**config.mk**
```make
export PLATFORM = asap7
export DESIGN_NAME = uart_rx_ctrl
export DESIGN_NICKNAME = d
export VERILOG_FILES = /design/src/rtl/uart_rx_ctrl.sv
export SDC_FILE = /design/constraint.sdc
export NUM_CORES = 1
export LEC_CHECK = 0
export ABC_CLOCK_PERIOD_IN_PS = 190
export BUFFER_PORTS_ARGS = -buffer_cell BUFx4_ASAP7_75t_R
export CAP_MARGIN = 20
export CELL_PAD_IN_SITES_DETAIL_PLACEMENT = 1
export CELL_PAD_IN_SITES_GLOBAL_PLACEMENT = 2
export CORE_UTILIZATION = 29
export CORNER = BC
export DETAILED_ROUTE_END_ITERATION = 8
export PLACE_DENSITY = 0.74
export SLEW_MARGIN = 30
export SYNTH_ARGS = -nofsm -noshare
export SYNTH_HDL_FRONTEND = slang
export SYNTH_SLANG_ARGS = --single-unit
export TNS_END_PERCENT = 20
```
**constraint.sdc**
```tcl
# times in ps, capacitances in fF
create_clock -name CLK -period 190 [get_ports CLK]
set_clock_uncertainty 10 [all_clocks]
set_input_delay 38 -clock CLK [delete_from_list [all_inputs] [get_ports CLK]]
set_output_delay 38 -clock CLK [all_outputs]
set_load 0.5 [all_outputs]
```
**src/rtl/uart_rx_ctrl.sv**
```systemverilog
// uart_rx_ctrl: receive-side sequencer for a UART SIPO shift register.
//   Synchronises RX_in, qualifies the start bit at mid-bit, pulses `shift` at
//   every data (and parity) bit centre, then checks stop/parity and strobes
//   the byte read back from the SIPO with a one-cycle rx_valid.
// Optional build macro: UART_RX_PARITY_EN adds a parity bit after the data
//   bits (PARITY_ODD selects odd/even); without it parity_err is tied low.
// Ports:
//   CLK, RST        clock, synchronous active-high reset
//   RX_in           raw asynchronous serial line (idle high)
//   rx_sync         synchronised line, also feeds the SIPO serial input
//   shift           SIPO shift pulse at each data/parity bit centre
//   sipo_out        SIPO parallel output, read when the frame completes
//   rx_data         received byte, bit 0 = first bit on the line
//   rx_valid        one-cycle strobe qualifying rx_data and the error flags
//   parity_err      parity mismatch on the last frame (held)
//   frame_err       stop bit sampled low on the last frame (held)
//   busy            high whenever the sequencer is not idle
module uart_rx_ctrl #(
  parameter int CLKS_PER_BIT = 16,
  parameter int DATA_BITS    = 8,
  parameter bit PARITY_ODD   = 1'b0
) (
  input  logic                 CLK,
  input  logic                 RST,
  input  logic                 RX_in,
  output logic                 rx_sync,
  output logic                 shift,
  input  logic [DATA_BITS+1:0] sipo_out,
  output logic [DATA_BITS-1:0] rx_data,
  output logic                 rx_valid,
  output logic                 parity_err,
  output logic                 frame_err,
  output logic                 busy
);

  localparam int CNT_W = $clog2(CLKS_PER_BIT);
  localparam int IDX_W = (DATA_BITS > 1) ? $clog2(DATA_BITS) : 1;

  localparam logic [CNT_W-1:0] HALF_LAST = CNT_W'(CLKS_PER_BIT / 2 - 1);
  localparam logic [CNT_W-1:0] BIT_LAST  = CNT_W'(CLKS_PER_BIT - 1);
  localparam logic [IDX_W-1:0] IDX_LAST  = IDX_W'(DATA_BITS - 1);

`ifdef UART_RX_PARITY_EN
  // The parity bit is the last one shifted in, so the payload sits one
  // position higher in the SIPO.
  localparam int P = 1;

  typedef enum logic [2:0] {
    S_IDLE, S_START, S_DATA, S_PARITY, S_STOP, S_BREAK
  } state_t;
`else
  localparam int P = 0;

  typedef enum logic [2:0] {
    S_IDLE, S_START, S_DATA, S_STOP, S_BREAK
  } state_t;
`endif

  state_t             state_q, state_d;
  logic [CNT_W-1:0]   cnt_q, cnt_d;
  logic [IDX_W-1:0]   idx_q, idx_d;
  logic               par_q, par_d;
  logic               sync_meta, sync_q;
  logic               done;
  logic [DATA_BITS-1:0] data_rev;
  logic               unused_sipo;

  assign rx_sync = sync_q;
  assign busy    = (state_q != S_IDLE);

`ifdef UART_RX_PARITY_EN
  assign unused_sipo = ^{sipo_out[DATA_BITS+1], sipo_out[0]};
`else
  assign unused_sipo = ^{sipo_out[DATA_BITS+1:DATA_BITS], PARITY_ODD};
`endif

  // The SIPO shifts towards its MSB, so the first bit received ends up
  // highest; undo that so rx_data[0] is the first bit on the line.
  always_comb begin
    data_rev = '0;
    for (int i = 0; i < DATA_BITS; i++) begin
      data_rev[i] = sipo_out[DATA_BITS - 1 - i + P];
    end
  end

  always_comb begin
    state_d = state_q;
    cnt_d   = cnt_q;
    idx_d   = idx_q;
    par_d   = par_q;
    shift   = 1'b0;
    done    = 1'b0;
    unique case (state_q)
      S_IDLE: begin
        if (!rx_sync) begin
          state_d = S_START;
          cnt_d   = '0;
        end
      end
      S_START: begin
        if (cnt_q == HALF_LAST) begin
          cnt_d = '0;
          // Line back high at mid start bit: a glitch, not a frame.
          if (!rx_sync) begin
            state_d = S_DATA;
            idx_d   = '0;
            par_d   = 1'b0;
          end else begin
            state_d = S_IDLE;
          end
        end else begin
          cnt_d = cnt_q + 1'b1;
        end
      end
      S_DATA: begin
        if (cnt_q == BIT_LAST) begin
          shift = 1'b1;
          par_d = par_q ^ rx_sync;
          cnt_d = '0;
          if (idx_q == IDX_LAST) begin
`ifdef UART_RX_PARITY_EN
            state_d = S_PARITY;
`else
            state_d = S_STOP;
`endif
          end else begin
            idx_d = idx_q + 1'b1;
          end
        end else begin
          cnt_d = cnt_q + 1'b1;
        end
      end
`ifdef UART_RX_PARITY_EN
      S_PARITY: begin
        if (cnt_q == BIT_LAST) begin
          shift   = 1'b1;
          // Folding the parity bit into the running XOR leaves par_q equal
          // to (data XOR parity), i.e. 0 for a frame with even parity.
          par_d   = par_q ^ rx_sync;
          cnt_d   = '0;
          state_d = S_STOP;
        end else begin
          cnt_d = cnt_q + 1'b1;
        end
      end
`endif
      S_STOP: begin
        if (cnt_q == BIT_LAST) begin
          done    = 1'b1;
          cnt_d   = '0;
          state_d = rx_sync ? S_IDLE : S_BREAK;
        end else begin
          cnt_d = cnt_q + 1'b1;
        end
      end
      S_BREAK: begin
        // Hold off until the line recovers so a long low is one frame only.
        if (rx_sync) begin
          state_d = S_IDLE;
        end
      end
      default: state_d = S_IDLE;
    endcase
  end

  always_ff @(posedge CLK) begin
    if (RST) begin
      sync_meta  <= 1'b1;
      sync_q     <= 1'b1;
      state_q    <= S_IDLE;
      cnt_q      <= '0;
      idx_q      <= '0;
      par_q      <= 1'b0;
      rx_valid   <= 1'b0;
      rx_data    <= '0;
      parity_err <= 1'b0;
      frame_err  <= 1'b0;
    end else begin
      sync_meta <= RX_in;
      sync_q    <= sync_meta;
      state_q   <= state_d;
      cnt_q     <= cnt_d;
      idx_q     <= idx_d;
      par_q     <= par_d;
      rx_valid  <= done;
      if (done) begin
        rx_data   <= data_rev;
        frame_err <= ~rx_sync;
`ifdef UART_RX_PARITY_EN
        parity_err <= par_q ^ PARITY_ODD;
`else
        parity_err <= 1'b0;
`endif
      end
    end
  end

endmodule

```
==> impl_results.md, run 1 <==
- Count of cell types in the netlist: 25
- Setup TNS: -125.0 ps
- Maximum fanout along the worst path: 3
- Crit path to: shift
- Synth Register Bits: 22
- First-pass GRT wire length: 580 um
- Total wire length: ~340 um
- Number of global-route vias before repair: 1275
- Detail Placement HPWL: 255.1 um
- Fin crit share: 108.2%
- Die Y: 9.344 um
- Max IR drop VDD: 0.004096 V
- Core area: 51.18 um^2
- Min Tclk post-route: 205.6 ps
- Layout cell share with drive strength beyond 1: 47.09%
- Placed cell area: approximately 21 um^2
- WL per Instance: 1.536 um
- CTS clk-pin slew, worst paths: 26 ps
- DIE AREA: 87.31 um^2
- # hold bufs at CTS: 0
- Outcome: finished with violations
- Ant diodes: 0
- Post-Layout Cell Count: 224
- R2r endpoint: state_q[2]
- Max-Cap Viols: 0
- Area delta synth->final: 39.24%
- RSZ-0062 raised after global routing: true
- Initial DRC Count: 11
- Worst Hold Class: input pin to flip-flop
- Total power: between 0.5 and 0.6 mW
- Final hold vios: 0
- CTS Buffer Depth: 2
- Failing checks: setup timing
- CP arrival: around 160 ps
- # H-tree levels: 1
- RePlAce Congestion: 0.4879
- TritonCTS clock tree: done
- Critical Path Sink Type: output pin
- Antenna viol nets, final: 0
- Clk Latency, worst-skew pair: 35 ps
- Mapped Area: 15.64 um^2
- Post-route cell area: 21.78 um^2
- Worst EP required: 142 ps
- Number of iterations in the first detailed-routing pass: 2
- Worst R2R Setup Slack: -15 ps
- Port Buffers: 23
- Syn nets: 140
- Io pins: 27
- Rows: 26
- Fin nets: 187
- Static Leak: 15.99 nW
- Placed Instances: between 200 and 250
- Routed vias: roughly 1200
- Worst Setup SP: state_q[2]
- Worst slew pin tran: 80.24 ps
- TritonCTS Sinks: 22
- Avg Inst Size Synth: 0.1232 um^2
- Initial core utilization: 30.57%
- Setup-failing EPs final: 13
- Clock Tree Root: BUFx2
- Grt ovf: 0
- R2R Path Start: cnt_q[0]
- Dpl ws: -7.043 ps
- WS Path Type: flip-flop to output pin
- Num CTS Buffers: 3
- Slew HR: about three quarters
- Synth warn: 1
- DRC: 0
- Power Density: 25330 nW/um^2
- Cells after Synth: 127
- Fmax: 4863 MHz
- CP startpoint kind: flip-flop
- Largest net degree at the start of global routing: 20
- Total Routing Usage GR: 5.185%
- Vias per inst: 5.415
- Worst Slack Setup Final: -15.63 ps
- R2R cell count: 6
- Seq/Total Area, Yosys: a little over 40%
- Post-layout util: 42.56%
- Min Hold Slack: 10.54 ps
- Die X: 9.344 um
- Count of final max-slew check failures: 0
## repair_timing
action	in CTS	in global routing
cloned	0	0
pin swaps	5	3
setup buffers	7	0
setup endpoints to repair	13	14
resized for setup	7	1
## power by group
group,internal [mW],switching [mW],total [mW]
Clock,0.0217,0.0524,0.0741
Sequential,0.198,0.00818,0.206
Combinational,0.152,0.120,0.272
## state kept, by name, summed over array words and instances, names as in the netlist
name	count
cnt_q	4
frame_err	1
idx_q	3
rx_data	8
rx_sync	1
rx_valid	1
state_q	3
sync_meta	1
## metal layers
metal,up-vias,GRT usage [%],wire [um]
M2,641,11.96,150
M3,48,9.971,159
M5,0,1.566,7
M6,0,0,0
M4,9,1.688,27
M1,515,-,-
M7,-,0,0
## kinds of logic (layout without fill, tap and decap cells)
kind of cell	after synthesis	count (layout)	share of synthesized area, %
xor+xnor	1	1	1.025
other cells	1	1	0.2796
compound gates	26	26	19.11
buf+inv	31	76	11.46
flops	22	22	41.01
simple gates	46	46	27.12
## cell usage in the layout, fill, tap and decap left out
cell / n
BUFx4f: 1
OR4x1: 2
DFFHQNx1: 22
NOR2x1: 3
AND4x1: 4
OA211x2: 12
BUFx3: 25
INVx1: 20
AOI21x1: 2
AND3x4: 1
TIELOx1: 1
NAND2x1: 15
BUFx4: 21
AO21x1: 3
OA21x2: 5
OR2x2: 1
BUFx6f: 4
AND3x1: 6
NOR2x2: 1
AND5x1: 1
OAI21x1: 2
INVx2: 2
OR3x2: 1
AND2x2: 3
OR3x1: 5
XNOR2x2: 1
OR5x1: 3
AOI211x1: 2
BUFx2: 3
## final cells by class
cell class              instances  area (um^2)
tie cells                       1      0.04374
fillers                       348        29.39
inverters                      22       0.9914
flip-flops and latches         22        6.415
clock buffers                   3       0.2187
repair buffers                 51        5.030
well taps                      52        1.516
multi-input cells              73        7.567
## worst max-delay path: stages, from the launching register on
cell	delay (ps)
DFFHQNx1	45
BUFx3	17
BUFx6f	12
AND3x1	19
AND2x2	18
BUFx6f	12
## synthesized netlist by cell type
cell type  instances  area share [%]
AO21x1             3             1.7
OR3x1              5             2.8
OR4x1              2             1.3
NOR2x1             4             2.2
TIELOx1            1            0.28
AND3x1             7             3.9
AND5x1             1            0.75
NAND2x1           15             8.4
OA211x2           12             8.9
INVx2              1            0.37
OR5x1              3             2.2
OR3x2              1            0.65
BUFx2              6             2.8
INVx1             21             5.9
DFFHQNx1          22              41
BUFx6f             2             1.9
AND2x2             3             1.7
BUFx3              1            0.56
OA21x2             5             3.3
AOI211x1           2             2.2
OR2x2              1            0.56
AOI21x1            2             1.5
AND4x1             4             2.6
OAI21x1            2             1.5
XNOR2x2            1             1.0
## worst min-delay path by stage
stage / from / end / slack [ps] / depth (start not counted)
6_report: RX_in / sync_meta / 11 / 2
3_5_place_dp: sync_meta / rx_sync / 22 / 1
3_3_place_gp: sync_meta / rx_sync / 21 / 1
5_1_grt: RX_in / sync_meta / 9 / 2
4_1_cts: RX_in / sync_meta / 10 / 2
2_1_floorplan: sync_meta / rx_sync / 20 / 1
Note: power is estimated with default switching activity, not from simulation.
==> run 2, diff against run 1 <==
--- a/config.mk
+++ b/config.mk
@@ -10,6 +10,7 @@
 export CAP_MARGIN = 20
 export CELL_PAD_IN_SITES_DETAIL_PLACEMENT = 1
 export CELL_PAD_IN_SITES_GLOBAL_PLACEMENT = 2
+export CORE_MARGIN = 1.5
 export CORE_UTILIZATION = 29
 export CORNER = BC
 export DETAILED_ROUTE_END_ITERATION = 8
==> constraint.sdc (replaced) <==
# times in ps, capacitances in fF
create_clock -name CLK -period 190 [get_ports CLK]
set_clock_uncertainty 10 [all_clocks]
set_input_delay 38 -clock CLK [delete_from_list [all_inputs] [get_ports CLK]]
set_output_delay 38 -clock CLK [all_outputs]
set_load 2 [all_outputs]
==> run 2 against run 1 <==
Net effect: the flow still finishes with violations (setup timing); cell area up 7.8%; sequential power is essentially flat; non-clock buffer count grew 13; clock power down 3%; critical endpoint is now rx_data[0]; largest power group unchanged; highest routed layer unchanged.
==> impl_results.md, run 2 (synthesis results as in run 1) <==
- # hold bufs at CTS: 0 (unchanged)
- CTS clk-pin slew, worst paths: 26 ps (about the same)
- Fin nets: 200 (+7.0%)
- Worst Slack Setup Final: -12.71 ps (+2.924 ps)
- CTS Buffer Depth: 2 (unchanged)
- Count of final max-slew check failures: 0 (unchanged)
- Sw Ratio: 32.38% (-0.30 points)
- Number of iterations in the first detailed-routing pass: 2 (unchanged)
- TritonCTS clock tree: done
- Post-Layout Cell Count: 237 (+5.8%)
- Rows: 26 (unchanged)
- Dpl ws: -6.844 ps (+0.1992 ps)
- Biggest register: rx_data
- Power Density: 26410 nW/um^2 (+4.3%)
- Ant diodes: 0 (unchanged)
- Max IR drop VDD: 0.004627 V (+13%)
- Max FFs per register: 8 (unchanged)
- R2R cell count: 7 (+1)
- Final hold vios: 0 (unchanged)
- Comb power frac: 55.1% (+5.9 points)
- Setup-failing EPs final: 16 (+3)
- WS Path Type: flip-flop to flip-flop
- Initial DRC Count: 14 (+3)
- Port Buffers: 23 (unchanged)
- Area delta synth->final: 50.14%
- CP arrival: 220 ps (+62 ps)
- TritonCTS Sinks: 22 (unchanged)
- Highest-count cells in the layout ignoring fill and taps: BUFx3, DFFHQNx1, BUFx4, INVx1, NAND2x1
- Slew HR: 75.08% (+0.16 points)
- Clock Tree Root: BUFx2
- WL M2: 160 um (+6.7%)
- Total wire length: 391 um (+14%)
- Maximum fanout along the worst path: 5 (+2)
- Vias per inst: 5.498 (+1.5%)
- Biggest regs: rx_data (8), cnt_q (4)
- Clock power share: 11.6% (-1.8 points)
- Wire length on M4: 28 um (+3.7%)
- Fmax: 4933 MHz (+1.4%)
- Antenna viol nets, final: 0 (unchanged)
- Outcome: finished with violations
- Placed Instances: 217 (+1.4%)
- Fin crit share: 106.7% (-1.5 points)
- Routed vias: 1303 (+7.4%)
- CP startpoint kind: flip-flop
- P_int: 0.4195 mW (+13%)
- Total Routing Usage GR: 4.325% (-0.86 points)
- Worst EP required: 207 ps (+65 ps)
- First-pass GRT wire length: 616 um (+6.2%)
- Layout cell share with drive strength beyond 1: 52.97% (+5.9 points)
- Die Y: 10.34 um (+11%)
- Static Leak: 18.56 nW (+16%)
- RePlAce Congestion: 0.4904 (+0.51%)
- WL per Instance: 1.650 um (+7.4%)
- Flop pwr share: 33.2% (-4.1 points)
- Total power: 0.6204 mW (+12%)
- Worst slew pin tran: 79.73 ps (-0.5099 ps)
- DIE AREA: 107.0 um^2 (+23%)
- Min Tclk post-route: 202.7 ps (-2.924 ps)
- DRC: 0 (unchanged)
- Setup TNS: -147.1 ps (-22.06 ps)
- Initial core utilization: 30.57% (unchanged)
- WHS Path Cells: 2 (unchanged)
- Min Hold Slack: 7.589 ps (-2.954 ps)
- Num CTS Buffers: 3 (unchanged)
- Largest net degree at the start of global routing: 20 (unchanged)
- # H-tree levels: 1 (unchanged)
- Number of global-route vias before repair: 1286 (+0.86%)
- Switching power total: 0.2009 mW (+11%)
- M3 WL: 194 um (+22%)
- Max-Cap Viols: 0 (unchanged)
- Die X: 10.34 um (+11%)
- Critical Path Sink Type: flip-flop
- Detail Placement HPWL: 273.4 um (+7.2%)
- Commonest non-fill, non-tap cell in the layout: BUFx3
- Failing checks: setup timing
- Worst Hold Class: input pin to flip-flop
- Io pins: 27 (unchanged)
- Core area: 51.18 um^2 (unchanged)
- Grt ovf: 0 (unchanged)
- Clk Latency, worst-skew pair: 35 ps (about the same)
- RSZ-0062 raised after global routing: true
run 2: changes by cell type in the layout (fill, tap and decap cells not counted), sizes merged:
cell / before / now
BUF: 54 / 67
run 2: per-stage QoR:
| step | utilization (%) | cell area, um^2 |
|---|---|---|
| detailed placement | 40.85 | 20.91 |
| global route | 45.90 | 23.49 |
| floorplan | - | 15.64 |
| global placement | 40.85 | 20.91 |
| finish | 45.90 | 23.49 |
| CTS | 44.87 | 22.96 |
run 2: cell type report:
type	count	area, um^2
Clock buffer	3	0.2187
Fill cell	358	27.69
Inverter	22	1.021
Sequential cell	22	6.415
Timing Repair Buffer	64	6.415
Tap cell	52	1.516
Tie cell	1	0.04374
Multi-Input combinational cell	73	7.859
run 2: what timing repair did:
item                                    in CTS  in global routing
pin swaps                                    5                  6
resized for setup                           17                  6
gates cloned                                 0                  2
endpoints found under the setup margin      13                 17
endpoints found under the hold margin        0                  0
setup buffers                               13                  2
run 2: worst max-delay path: stages (launching register included):
cell	delay (ps)
DFFHQNx1	42
BUFx3	16
OR4x1	30
BUFx3	16
OR4x1	30
BUFx3	22
NAND2x1	8
OA211x2	20
run 2: metal layers:
metal,GRT usage [%],part of all wire (%)
M7,0,0
M6,0,0
M5,0.9935,1.8
M4,1.516,7.2
M3,8.783,50
M2,9.601,41
run 2: path summary, 6_finish.rpt:
check / slack (ps) / start / endpoint
worst max-delay path: -13 / cnt_q[2] / rx_data[0]
worst min-delay path: 8 / RST / state_q[0]
worst max register to register: -13 / cnt_q[2] / rx_data[0]
worst min register to register: 22 / sync_meta / rx_sync
run 2: power by group through the flow:
stage                     combinational (mW)  clock [mW]  sequential, mW
final                                  0.342      0.0722           0.206
after global routing                   0.356      0.0789           0.207
after CTS                              0.331      0.0749           0.206
after detailed placement               0.257           0           0.216
after global placement                 0.254           0           0.216
after floorplan                        0.184           0           0.215
==> run 3, diff against run 2 <==
==> constraint.sdc (replaced) <==
# times in ps, capacitances in fF
create_clock -name CLK -period 190 [get_ports CLK]
set_clock_uncertainty 10 [all_clocks]
set_input_delay 28.5 -clock CLK [delete_from_list [all_inputs] [get_ports CLK]]
set_output_delay 28.5 -clock CLK [all_outputs]
set_load 2 [all_outputs]
==> run 3 against run 2 <==
Net effect: the run still ends with setup timing unresolved; core utilization down 3.2 points; clock power up 2%; first-iteration DRC count increased by 14%; worst setup slack gained 5.9 ps; via count shrank 5.2%; worst hold slack worse by 1.1 ps; final cell count down 5.5%; critical path type unchanged.
==> impl_results.md, run 3 (synthesis results as in run 1) <==
- Highest-count cells in the layout ignoring fill and taps: BUFx3, DFFHQNx1, BUFx4, INVx1, NAND2x1
- Commonest non-fill, non-tap cell in the layout: BUFx3
- Max FFs per register: 8 (unchanged)
- Biggest regs: rx_data (8), cnt_q (4)
- Worst EP required: 206 ps (about the same)
- Biggest register: rx_data
- Max-Cap Viols: 0 (unchanged)
- Clk Latency, worst-skew pair: 35 ps (about the same)
- R2R cell count: 6 (-1)
- Fillers: 339 (-5.3%)
- FF+latch area: 6.415 um^2 (unchanged)
- Worst Setup SP: state_q[1]
- Initial DRC Count: 16 (+2)
- Largest net degree at the start of global routing: 20 (unchanged)
- Rows: 26 (unchanged)
- Dpl ws: -4.432 ps (+2.412 ps)
- Power Density: 25860 nW/um^2 (-2.1%)
- Die Y: 10.34 um (unchanged)
- Fin nets: 187 (-6.5%)
- R2R Path Start: state_q[1]
- Number of global-route vias before repair: 1243 (-3.3%)
- Post-Layout Cell Count: 224 (-5.5%)
- Critical Path Sink Type: flip-flop
- First-pass GRT wire length: 589 um (-4.4%)
- Setup TNS: -20.28 ps (+126.8 ps)
- Fmax: 5080 MHz (+3.0%)
- HP Start: sipo_out[4]
- Total Routing Usage GR: 4.188% (-0.14 points)
- Post-route cell area: 21.87 um^2 (-6.9%)
- Detail Placement HPWL: 261.5 um (-4.4%)
- WHS Path Cells: 2 (unchanged)
- Maximum fanout along the worst path: 3 (-2)
- Static Leak: 15.96 nW (-14%)
- Clock Tree Root: BUFx2
- DRC: 0 (unchanged)
- Count of final max-slew check failures: 0 (unchanged)
- Routed vias: 1235 (-5.2%)
- TritonCTS Sinks: 22 (unchanged)
- RSZ-0062 raised after global routing: true
- CTS Buffer Depth: 2 (unchanged)
- Io pins: 27 (unchanged)
- Min Tclk post-route: 196.8 ps (-5.874 ps)
- Placed cell area: 20.50 um^2 (-2.0%)
- Area delta synth->final: 39.80%
- Placed Instances: 213 (-1.8%)
- Number of iterations in the first detailed-routing pass: 3 (+1)
- Slew HR: 75.22% (+0.14 points)
- CTS clk-pin slew, worst paths: 27 ps (about the same)
- Post-layout util: 42.74% (-3.2 points)
- RePlAce Congestion: 0.4937 (+0.67%)
- Core area: 51.18 um^2 (unchanged)
- Ant diodes: 0 (unchanged)
- Die X: 10.34 um (unchanged)
- Layout cell share with drive strength beyond 1: 47.67% (-5.3 points)
- Min Hold Slack: 6.509 ps (-1.080 ps)
- Final hold vios: 0 (unchanged)
- Setup-failing EPs final: 8 (-8)
- Fin crit share: 103.6% (-3.1 points)
- CP startpoint kind: flip-flop
- Worst Slack Setup Final: -6.834 ps (+5.874 ps)
- Total wire length: 355 um (-9.2%)
- DIE AREA: 107.0 um^2 (unchanged)
- Initial core utilization: 30.57% (unchanged)
- Num CTS Buffers: 3 (unchanged)
- Total power: 0.5657 mW (-8.8%)
- Grt ovf: 0 (unchanged)
- CP arrival: 213 ps (-7 ps)
- # H-tree levels: 1 (unchanged)
- Max IR drop VDD: 0.004216 V (-8.9%)
- Port Buffers: 23 (unchanged)
- Vias per inst: 5.513 (+0.28%)
- Outcome: finished with violations
- WL per Instance: 1.585 um (-3.9%)
- Antenna viol nets, final: 0 (unchanged)
- TritonCTS clock tree: done
- Worst slew pin tran: 79.29 ps (-0.4444 ps)
- Multi-input combinational cell area: 7.640 um^2 (-2.8%)
- WS Path Type: flip-flop to flip-flop
- Worst Hold Class: input pin to flip-flop
- Failing checks: setup timing
==> run 3: changes by cell type in the layout (fill, tap and decap cells not counted) <==
cell and change:
BUFx3 -10, BUFx6f -4, NAND2x1 +2, NAND2x2 -2, AND3x2 +1, AND3x4 -1
BUFx2 +1, INVx1 +1, INVx2 -1
==> run 3: worst paths after layout <==
path / to / slack, ps
hold reg to reg: rx_sync / 21
hold / removal: rx_data[3] / 7
setup reg to reg: state_q[2] / -7
setup / recovery: state_q[2] / -7
==> run 3: critical path, stage by stage (launching register included) <==
cell	delay, ps
DFFHQNx1	42
BUFx3	17
AND2x2	15
OA211x2	25
OR5x1	37
OR5x1	31
AOI21x1	9
==> run 3: cell type report <==
type / instances / area share [%]
timing repair buffer: 51 / 23.00
sequential: 22 / 29.33
tap: 52 / 6.933
tie: 1 / 0.2000
multi-input combinational: 73 / 34.93
clock buffer: 3 / 1.000
inverter: 22 / 4.600
==> run 3: repair_timing <==
| action | 4_1_cts | 5_1_grt |
|---|---|---|
| setup endpoints to repair | 4 | 14 |
| gates resized for setup | 12 | 2 |
| endpoints found under the hold margin | 4 | 1 |
| pin swaps | 7 | 1 |
| setup buffers | 6 | 0 |
| hold buffers | 1 | 1 |
==> run 3: power by group <==
part	internal, mW	switching (mW)	total (mW)
Sequential	0.198	0.00932	0.207
Combinational	0.159	0.126	0.285
Clock	0.0217	0.0518	0.0736
==> run 3: layer usage <==
metal  up-vias  wire length, um  global-route usage, %
M3          47              163                  8.215
M2         663              157                  9.522
M6           0                0                      0
M1         515                -                      -
M7           -                0                      0
M5           0               10                  1.376
M4          10               23                  1.183
